## config.mk

```make
export PLATFORM = ihp-sg13g2
export DESIGN_NAME = mac_operand_feeder
export DESIGN_NICKNAME = d
export VERILOG_FILES = /design/src/rtl/mac_operand_feeder.sv
export SDC_FILE = /design/constraint.sdc
export NUM_CORES = 1
export LEC_CHECK = 0
export BUFFER_PORTS_ARGS = -buffer_cell sg13g2_buf_4
export CORE_UTILIZATION = 60
export DETAILED_ROUTE_END_ITERATION = 8
export HOLD_SLACK_MARGIN = 0.15
export PLACE_DENSITY_LB_ADDON = 0.2
export SYNTH_ARGS = -nofsm -noshare
export SYNTH_HDL_FRONTEND = slang
export SYNTH_SLANG_ARGS = --single-unit
```

## constraint.sdc

```tcl
create_clock -name clk -period 2.1 [get_ports clk]
set_input_delay 0.315 -clock clk [delete_from_list [all_inputs] [get_ports clk]]
set_output_delay 0.315 -clock clk [all_outputs]
set_load 0.01 [all_outputs]
```

## src/rtl/mac_operand_feeder.sv

```systemverilog
// Operand feeder for the mac datapath: buffers A/B vectors, streams them PARALLEL lanes per beat,
// then captures the mac result on a done rising edge or flags a timeout.
module mac_operand_feeder #(
   parameter int PARALLEL = 1,
   parameter int DEPTH    = 25,
   parameter int DW       = 8,
   parameter int AW       = 5,
   parameter int TIMEOUT  = 500
) (
   input  logic                   clk,
   input  logic                   rst,
   input  logic                   wr_en,
   input  logic                   wr_sel,
   input  logic [AW-1:0]          wr_addr,
   input  logic [DW-1:0]          wr_data,
   input  logic                   go,
   output logic                   busy,
   output logic                   mac_start,
   output logic [PARALLEL*DW-1:0] din_a,
   output logic [PARALLEL*DW-1:0] din_b,
   input  logic                   mac_done,
   input  logic [15:0]            mac_dout,
   output logic [15:0]            result,
   output logic                   result_valid,
   output logic                   timeout_err
);

   localparam int NBEATS = (DEPTH + PARALLEL - 1) / PARALLEL;
   localparam int BW     = $clog2(NBEATS + 1);
   localparam int CW     = (TIMEOUT > 1) ? $clog2(TIMEOUT) : 1;

   typedef enum logic [1:0] {
      S_IDLE,
      S_STREAM,
      S_WAIT,
      S_DONE
   } state_t;

   state_t                  state_q, state_d;
   logic                    busy_q, busy_d;
   logic                    start_q, start_d;
   logic [PARALLEL*DW-1:0]  din_a_q, din_a_d;
   logic [PARALLEL*DW-1:0]  din_b_q, din_b_d;
   logic [15:0]             result_q, result_d;
   logic                    rvalid_q, rvalid_d;
   logic                    terr_q, terr_d;
   logic [BW-1:0]           beat_q, beat_d;
   logic [CW-1:0]           cnt_q, cnt_d;
   logic                    done_prev_q, done_prev_d;

   logic [DW-1:0]           mem_a_q [2**AW];
   logic [DW-1:0]           mem_b_q [2**AW];

   logic                    wr_accept;
   logic                    done_rise;
   logic [PARALLEL*DW-1:0]  beat_a, beat_b;
   int                      lane_idx;

   assign wr_accept = wr_en && !busy_q && (int'(wr_addr) < DEPTH);
   assign done_rise = mac_done && !done_prev_q;

   always_ff @(posedge clk) begin
      if (wr_accept) begin
         if (wr_sel) mem_b_q[wr_addr] <= wr_data;
         else        mem_a_q[wr_addr] <= wr_data;
      end
   end

   // beat_q is held at 0 whenever the FSM is idle, so this mux also yields beat 0 for the go edge
   always_comb begin
      beat_a   = '0;
      beat_b   = '0;
      lane_idx = 0;
      for (int unsigned j = 0; j < PARALLEL; j++) begin
         lane_idx = int'(beat_q) * PARALLEL + int'(j);
         if (lane_idx < DEPTH) begin
            beat_a[j*DW +: DW] = mem_a_q[lane_idx[AW-1:0]];
            beat_b[j*DW +: DW] = mem_b_q[lane_idx[AW-1:0]];
         end
      end
   end

   always_comb begin
      state_d     = state_q;
      busy_d      = busy_q;
      start_d     = start_q;
      din_a_d     = din_a_q;
      din_b_d     = din_b_q;
      result_d    = result_q;
      rvalid_d    = 1'b0;
      terr_d      = terr_q;
      beat_d      = beat_q;
      cnt_d       = cnt_q;
      done_prev_d = mac_done;

      case (state_q)
         S_IDLE: begin
            if (go) begin
               state_d = S_STREAM;
               busy_d  = 1'b1;
               start_d = 1'b1;
               din_a_d = beat_a;
               din_b_d = beat_b;
               beat_d  = BW'(1);
               terr_d  = 1'b0;
            end
         end
         S_STREAM: begin
            // a done rise on the final-beat edge takes priority over entering WAIT
            if (done_rise) begin
               state_d  = S_DONE;
               result_d = mac_dout;
               rvalid_d = 1'b1;
               start_d  = 1'b0;
               din_a_d  = '0;
               din_b_d  = '0;
               beat_d   = '0;
            end else if (beat_q == BW'(NBEATS)) begin
               state_d = S_WAIT;
               din_a_d = '0;
               din_b_d = '0;
               beat_d  = '0;
               cnt_d   = '0;
            end else begin
               din_a_d = beat_a;
               din_b_d = beat_b;
               beat_d  = beat_q + BW'(1);
            end
         end
         S_WAIT: begin
            if (done_rise) begin
               state_d  = S_DONE;
               result_d = mac_dout;
               rvalid_d = 1'b1;
               start_d  = 1'b0;
            end else if (cnt_q == CW'(TIMEOUT - 1)) begin
               state_d = S_IDLE;
               terr_d  = 1'b1;
               start_d = 1'b0;
               busy_d  = 1'b0;
               din_a_d = '0;
               din_b_d = '0;
            end else begin
               cnt_d = cnt_q + CW'(1);
            end
         end
         S_DONE: begin
            state_d = S_IDLE;
            busy_d  = 1'b0;
         end
         default: begin
            state_d = S_IDLE;
            busy_d  = 1'b0;
            start_d = 1'b0;
         end
      endcase
   end

   always_ff @(posedge clk or posedge rst) begin
      if (rst) begin
         state_q     <= S_IDLE;
         busy_q      <= 1'b0;
         start_q     <= 1'b0;
         din_a_q     <= '0;
         din_b_q     <= '0;
         result_q    <= '0;
         rvalid_q    <= 1'b0;
         terr_q      <= 1'b0;
         beat_q      <= '0;
         cnt_q       <= '0;
         done_prev_q <= 1'b0;
      end else begin
         state_q     <= state_d;
         busy_q      <= busy_d;
         start_q     <= start_d;
         din_a_q     <= din_a_d;
         din_b_q     <= din_b_d;
         result_q    <= result_d;
         rvalid_q    <= rvalid_d;
         terr_q      <= terr_d;
         beat_q      <= beat_d;
         cnt_q       <= cnt_d;
         done_prev_q <= done_prev_d;
      end
   end

   assign busy         = busy_q;
   assign mac_start    = start_q;
   assign din_a        = din_a_q;
   assign din_b        = din_b_q;
   assign result       = result_q;
   assign result_valid = rvalid_q;
   assign timeout_err  = terr_q;

endmodule

```

# Word-level counts from Yosys, hierarchy flattened
# Memory sizes are Yosys's and may differ from the RTL's.
# Index checks and enable logic that the tools add are counted.
# totals
memories	2
register_bits	53
input_bits	35
ram_bits	512
# mem_list
name	words	width	read_ports	rd_ports_with_merged_regs	write_ports	line	source
mem_a_q	32	8	1	0	1	51	logic [DW-1:0] mem_a_q [2**AW];
mem_b_q	32	8	1	0	1	52	logic [DW-1:0] mem_b_q [2**AW];
# op_classes
n_lt_le_gt_ge	2
muxes	46
eq_ne	14
n_reduce_logical	20
add_sub_neg	2
# ops
cell	count
two-way mux 8 bit	10
case mux 8 bit (3 select lines)	2
two-way mux 9 bit	4
case mux 9 bit (2 select lines)	1
two-way mux 1 bit	16
AND reduction 4 bit	4
two-way mux 5 bit	3
!= test 2 bit, second input constant	7
< comparator 5 bit, second input constant	2
two-way mux 2 bit	5
case mux 5 bit (2 select lines)	1
adder 9 x 1 -> 9 bit, second input constant	1
== test 9 bit, second input constant	1
case mux 2 bit (4 select lines)	1
!= test 3 bit, second input constant	2
case mux 1 bit (3 select lines)	2
nonzero test 2 bit	3
nonzero test 3 bit	2
adder 5 x 1 -> 5 bit, second input constant	1
== test 5 bit, second input constant	1
AND reduction 5 bit	1
== test 2 bit, second input constant	2
AND reduction 2 bit	2
logical AND 1 bit	3
6 further kinds	7

# Longest topological paths before layout
# Gate-level depths: netlist of run 1.
# logic_depth
word_depth	5
mapped_depth	10

# Worst setup path before layout of run 1
# OpenSTA, ideal clock, no wires.
# synth_timing
path_type	input to register
startpoint	in wr_addr[3]
endpoint	mem mem_b_q[15][0]
cell_stages	10
n_path_buf	4
t_required_ps	1978
setup_ps	122
t_arrival_ps	1277
setup_slack_ps	701
cell_sequence	buf_8 > nand2_2 > nand3_1 > or3_1 > buf_4 > or2_1 > buf_2 > nor2_1 > buf_8 > mux2_1
# synth_between
elab_chain_len	4
# synth_lines
item	line	source
from (decl)	14	input logic [AW-1:0] wr_addr,
< comparator 5 bit	59	assign wr_accept = wr_en && !busy_q && (int'(wr_addr) < DEPTH);
logical AND 1 bit	59	
two-way mux 1 bit	63	if (wr_accept) begin
two-way mux 1 bit (not written as such)	64	if (wr_sel) mem_b_q[wr_addr] <= wr_data;
to (decl)	52	
# Parallel ways exist; a longest one is shown, timed or not.

# Final worst setup path of run 1
# layout_timing
startpoint	in mac_done
endpoint	reg din_a_q[1], in the netlist din_a[1]
# layout_between
elab_chain_len	3
word_cells_on_any_way	5
classes_between	eq/ne: 1; mux: 2; reduce/logical: 2
# layout_lines
item	line	source
from (decl)	21	input logic mac_done,
logical AND 1 bit (*)	60	assign done_rise = mac_done && !done_prev_q;
two-way mux 8 bit or != test 2 bit (tied branches)	-	
case mux 8 bit (3 select lines) or AND reduction 4 bit (tied branches)	-	
to (signal assigned)	176	din_a_q <= din_a_d;
to (decl)	42	logic [PARALLEL*DW-1:0] din_a_q, din_a_d;
# Mark *: on every way between the ends. The rest lies on a longest branch, timed or not.
# A chain may end at the register's enable or synchronous reset.

==> run metrics, run 1 <==
status=finished with violations; failing checks=fanout limit; Seq/Total Area, Yosys=56.5%; wire length on Metal2=between 30 and 40 mm; total wire length=approximately 76 mm; H-tree depth=4; Max-slew headroom=approximately 80%; worst hold slack=roughly 0.22 ns; Tapcells=0; Final min period=1.79 ns; post-CTS sizing=0; CTS buffer count=74; Final ANT Viol Nets=0; Critical Path Sink Type=register; Setup Buffers After CTS=0; maxcap violations=0; largest net degree at the start of global routing=17; clock sink count=about 450; kind of critical path=in -> reg; Die Width=between 200 and 300 um; Mapped Cells=1632; CTS tree=done; Metal4 routed WL=slightly above 2 mm; Peak Freq=0.558 GHz; CORE AREA=between 60000 and 70000 um2; Final Hold Fails=0; Starting Density=60.7%; commonest non-fill, non-tap cells in the layout=474 x mux2_1, 453 x dfrbpq_1, 400 x tiehi; io pins=71; vias in the first global route=15100; worst slew pin tran=0.504 ns; CTS hold repair buffers=25; Vias=14000; Yosys cell types=37; Worst Setup Start Kind=primary input; Tcrit/Tclk final=around 85%; worst skew pair latency=roughly 0.40 ns; drt wl/cell=between 30 and 40 um; CP required=about 2.4 ns; Crit Path Max Fanout=7; Reg clk slew, reported paths=about 0.030 ns; max-fanout violation count=1; unrepaired setup endpoints after global routing=no; Main synth FF type=dfrbpq_1; Synth Area per Inst=24.1 um2; DR vias/cell=approximately 6.3; HP Class=in -> async; most common cell after layout, fill and taps aside=mux2_1; first-pass GRT wire length=between 100 and 150 mm; Core Util, Final=around 72%; ratio of cells with drive above 1 in the final layout=around 8.6%; Cell Rows=67; Detailed Route Iter0 Violations=around 820; Slew Limit Fails=0; antenna violations before repair=0; IO buf count=70; synth warn=3; total grt overflow=0; #FFs+latches synth=about 450; Final Skew=between 0.004 and 0.005 ns; DRC violations left=0; Overall Global Routing Usage=between 10% and 20%; gpl congestion=0.457; Longest Clk Path Bufs=3; full die area=84600 um2; PwrDens=approximately 580 nW/um2; Syn-to-layout area delta=19.2%; Synth Cell Area=39300 um2; uppermost layer routed=Metal5; Leak=approximately 1500 nW; Metal3 routed WL=approximately 34 mm; DP Wirelength=56.2 mm; Max IR drop VDD=between 10 and 15 mV; Die Y=about 290 um; Setup TNS=0 ns; Critical Path AT=around 2.1 ns; layout net count=2246; drt pass-1 iters=5; root buf cell=buf_8; ant diodes=0; setup violators final=0
synthesized netlist by cell type (3+ instances only):
| cell type | number | area share [%] |
|---|---|---|
| mux2_1 | 474 | 22 |
| and2_1 | 18 | 0.42 |
| nor4_1 | 6 | 0.17 |
| nand4_1 | 5 | 0.14 |
| nor2b_1 | 28 | 0.65 |
| buf_1 | 83 | 1.5 |
| a21o_1 | 13 | 0.42 |
| or2_1 | 5 | 0.12 |
| inv_1 | 14 | 0.19 |
| nand2b_1 | 29 | 0.67 |
| nor2_2 | 3 | 0.083 |
| a22oi_1 | 17 | 0.47 |
| dfrbpq_1 | 453 | 57 |
| nor4_2 | 5 | 0.28 |
| o21ai_1 | 89 | 2.1 |
| nor2_1 | 38 | 0.70 |
| buf_4 | 41 | 1.5 |
| nand3_1 | 24 | 0.55 |
| buf_8 | 11 | 0.66 |
| mux4_1 | 57 | 5.5 |
| nor3_1 | 14 | 0.32 |
| a221oi_1 | 29 | 1.1 |
| a21oi_1 | 47 | 1.1 |
| nand2_1 | 55 | 1.0 |
| buf_2 | 59 | 1.4 |
worst max-delay path, stage by stage:
cell           delay (ns)
dlygate4sd3_1        0.36
buf_4                0.10
nor2b_1              0.23
nor2_1               0.16
a21oi_1              0.38
buf_1                0.28
nand2_1              0.11
o21ai_1              0.05
or2_1                0.09
layer usage:
layer   vias to the layer above  track usage (%)
Metal1                     7029                -
Metal2                     6672             28.5
Metal3                      286             19.0
Metal4                        3            0.253
Metal5                        -                0
worst paths after layout:
check                                from    endpoint  slack (ns)  cells after the start
worst min register to register   cnt_q[8]    cnt_q[8]        0.31                      2
worst min-delay path                  rst  result[12]        0.22                      2
worst max register to register  beat_q[2]    din_b[2]        0.34                      7
max in group asynchronous             rst    din_b[5]        1.34                      4
min in group clk                 cnt_q[8]    cnt_q[8]        0.31                      2
worst max-delay path             mac_done    din_a[1]        0.31                      9
layout make-up:
type | count | area, um2
flip-flops and latches | 453 | 22200
inverters | 15 | 83.5
tie cells | 400 | 2900
multi-input cells | 968 | 14900
fillers | 2530 | 17900
clock buffers | 82 | 3680
repair buffers | 299 | 2990
sequential cells by signal, indices dropped and copies added, names as in the netlist:
register      count
beat_q            5
din_b             8
state_q           2
din_a             8
result           16
busy              1
cnt_q             9
mem_b_q         200
mem_a_q         200
mac_start         1
result_valid      1
done_prev_q       1
timeout_err       1
logic make-up (layout without fill, tap and decap cells):
family	count (synthesis)	in the layout	synth area share, %
mux	531	531	27.4
flops	453	453	56.5
simple gates	240	240	5.43
buf+inv	210	396	5.40
compound gates	196	196	5.14
xor+xnor	1	1	0.0370
other cells	1	400	0.0185
power breakdown:
| group | switching (mW) | internal (mW) |
|---|---|---|
| registers | 0.505 | 13.3 |
| clock network | 2.66 | 5.60 |
| logic | 2.33 | 2.70 |
through the flow:
step	instance area [um2]	std cells	worst slack [ns]	power, mW
floorplan	42200	2031	0.649	17.4
global placement	42700	2109	0.371	18.7
detailed placement	42700	2109	0.361	18.8
CTS	46800	2216	0.359	27.1
global route	46800	2217	0.219	27.9
finish	46800	2217	0.309	27.1
Power figures use the tool's default switching activity.
==> run 2, diff against run 1 <==
--- a/config.mk
+++ b/config.mk
@@ -6,10 +6,13 @@
 export NUM_CORES = 1
 export LEC_CHECK = 0
 export BUFFER_PORTS_ARGS = -buffer_cell sg13g2_buf_4
-export CORE_UTILIZATION = 60
+export CELL_PAD_IN_SITES_DETAIL_PLACEMENT = 2
+export CELL_PAD_IN_SITES_GLOBAL_PLACEMENT = 2
+export CORE_UTILIZATION = 49
 export DETAILED_ROUTE_END_ITERATION = 8
 export HOLD_SLACK_MARGIN = 0.15
 export PLACE_DENSITY_LB_ADDON = 0.2
+export SETUP_SLACK_MARGIN = 0.3
 export SYNTH_ARGS = -nofsm -noshare
 export SYNTH_HDL_FRONTEND = slang
 export SYNTH_SLANG_ARGS = --single-unit
==> run 2 against run 1 <==
Compared with the run above:
- the flow still finishes with violations (fanout limit)
- highest routed layer unchanged
- global-route usage barely moved
- fmax rose by 2.4%
- flip-flop and latch count is the same
- sequential share of layout area decreased by 0.10 points
- via count increased by 3.0%
- register-to-register slack is essentially flat
- power increased by 1.9%
- final cell count up 0.32%
- first-iteration DRC count is 3.9% lower
- sequential power about the same
- final area rose by 0.22%
==> run metrics, run 2 (synthesis gave the netlist of run 1 again) <==
Clock Power Share=30.4% (about the same); Vias=14400 (+3.0%); Tcrit/Tclk final=83.3% (-2.0 points); Longest Clk Path Bufs=3 (unchanged); total wire length=91.1 mm (+20%); CORE AREA=79100 um2 (+22%); full die area=101000 um2 (+20%); ant diodes=0 (unchanged); switch share=21.3% (+1.0 points); Cell Rows=74 (+10%); setup violators final=0 (unchanged); DRC violations left=0 (unchanged); drt pass-1 iters=7 (+2); critical path, cell by cell=buf_8 -> buf_1 -> mux4_1 -> nand2b_1 -> a221oi_1 -> nor4_1 -> a21o_1; gpl congestion=0.480 (+5.0%); max-fanout violation count=1 (unchanged); Leak=2320 nW (+56%); Metal3 GRT Util=17.3% (-1.6 points); Reg clk slew, reported paths=0.03 ns (about the same); Die Width=318 um (+9.4%); first-pass GRT wire length=135 mm (+18%); logic gate share of total power=19.4% (+0.8 points); drt wl/cell=40.9 um (+20%); final setup margin=0.352 ns (+0.0424 ns); unrepaired setup endpoints after global routing=no; vias in the first global route=15900 (+5.1%); Overall Global Routing Usage=11.7% (+0.038 points); DR vias/cell=6.48 (+2.7%); Critical Path AT=1.95 ns (-0.13 ns); root buf cell=buf_16; total grt overflow=0 (unchanged); most common cell after layout, fill and taps aside=mux2_1; Final Cell Area=46900 um2 (+0.22%); Tot Pwr=27.6 mW (+1.9%); worst skew pair latency=0.33 ns (-0.07 ns); filler instances=4153 (+64%); GRT Metal2 Usage=30.5% (+2.0 points); pre-CTS setup slack=0.294 ns (-0.0670 ns); Final min period=1.75 ns (-0.0424 ns); Final ANT Viol Nets=0 (unchanged); H-tree depth=4 (unchanged); DP Area=42900 um2 (+0.54%); ratio of cells with drive above 1 in the final layout=9.31% (+0.74 points); gr busiest metal=Metal2; Syn-to-layout area delta=19.4%; Max-slew headroom=79.5% (-0.42 points); worst hold slack=0.208 ns (-0.0170 ns); routing usage on Metal4=0.488% (+0.24 points); Crit Path Max Fanout=8 (+1); commonest non-fill, non-tap cells in the layout=474 x mux2_1, 452 x dfrbpq_1, 400 x tiehi; Die Y=318 um (+9.4%); Seq pwr share=50.2% (-0.8 points); kind of critical path=reg -> reg; Peak Freq=0.572 GHz (+2.4%); layout net count=2253 (+0.31%); Tapcells=0 (unchanged); largest net degree at the start of global routing=17 (unchanged); Worst Setup Start Kind=register; clock sink count=453 (unchanged); Slew Limit Fails=0 (unchanged); slowest cell delay on critical path=0.32 ns (-0.06 ns); DP Wirelength=65.1 mm (+16%); Pint=21.7 mW (+0.59%); CTS buffer count=74 (unchanged); Max IR drop VDD=17.7 mV (+75%); CTS tree=done; failing checks=fanout limit; Starting Density=49.6% (-11 points); io pins=71 (unchanged); Final Skew=0.0101 ns (+0.00591 ns); HP Class=in -> reg; switching power total=5.88 mW (+7.0%); slowest stage cell on the critical path=mux4_1; IO buf count=70 (unchanged); CP required=2.30 ns (-0.09 ns); PwrDens=589 nW/um2 (+1.7%); Detailed Route Iter0 Violations=784 (-3.9%); worst slew pin tran=0.514 ns (+0.0105 ns); antenna violations before repair=0 (unchanged); Final Hold Fails=0 (unchanged); Critical Path Sink Type=register; non-filler cells, final=2224 (+0.32%); Setup TNS=0 ns (unchanged); maxcap violations=0 (unchanged); Core Util, Final=59.3% (-13 points); Placed Cells=2126 (+0.81%); status=finished with violations
-- run 2: timing repair --
item	in CTS	in global routing
setup buffers	0	0
hold endpoints to repair	16	0
hold buffers	16	0
endpoints found under the setup margin	1	35
gates resized for setup	1	9
-- run 2: power groups by stage --
| stage | combinational [mW] | sequential (mW) | clock [mW] |
|---|---|---|---|
| floorplan | 3.66 | 13.7 | 0 |
| detailed placement | 5.21 | 13.9 | 0 |
| CTS | 5.31 | 13.9 | 8.40 |
| finish | 5.37 | 13.9 | 8.40 |
| global placement | 5.08 | 13.9 | 0 |
| global route | 5.71 | 14.0 | 8.72 |
-- run 2: area by class of cell --
class	instances	area (um2)	area share, %
Multi-Input combinational cell	968	14900	31.9
Inverter	15	83.5	0.178
Timing Repair Buffer	306	3070	6.55
Sequential cell	453	22200	47.3
Tie cell	400	2900	6.19
Clock buffer	82	3700	7.89
-- run 2: path summary, 6_finish.rpt --
check	depth (start not counted)	slack [ns]	from	end
setup / recovery	7	0.35	beat_q[0]	din_a[2]
hold / removal	2	0.21	mac_dout[10]	result[10]
setup reg to reg	7	0.35	beat_q[0]	din_a[2]
hold reg to reg	1	0.31	cnt_q[6]	cnt_q[6]
max in group asynchronous	4	1.16	rst	state_q[0]
min in group asynchronous	2	0.35	rst	result[3]
-- run 2: per-layer routing --
metal	share of wire, %	up-vias	routed length [um]
Metal1	-	7049	-
Metal2	55	7068	50500
Metal3	42	289	38000
Metal4	2.7	10	2490
Metal5	0.11	-	101
-- run 2: critical path: cells and delay by family (launching register included) --
kind,cells,cell delay [ns]
flip-flops,1,0.27
buffers and inverters,2,0.44
AND/OR/NAND/NOR,2,0.27
multiplexers,1,0.32
AO/OA/AOI/OAI,2,0.33
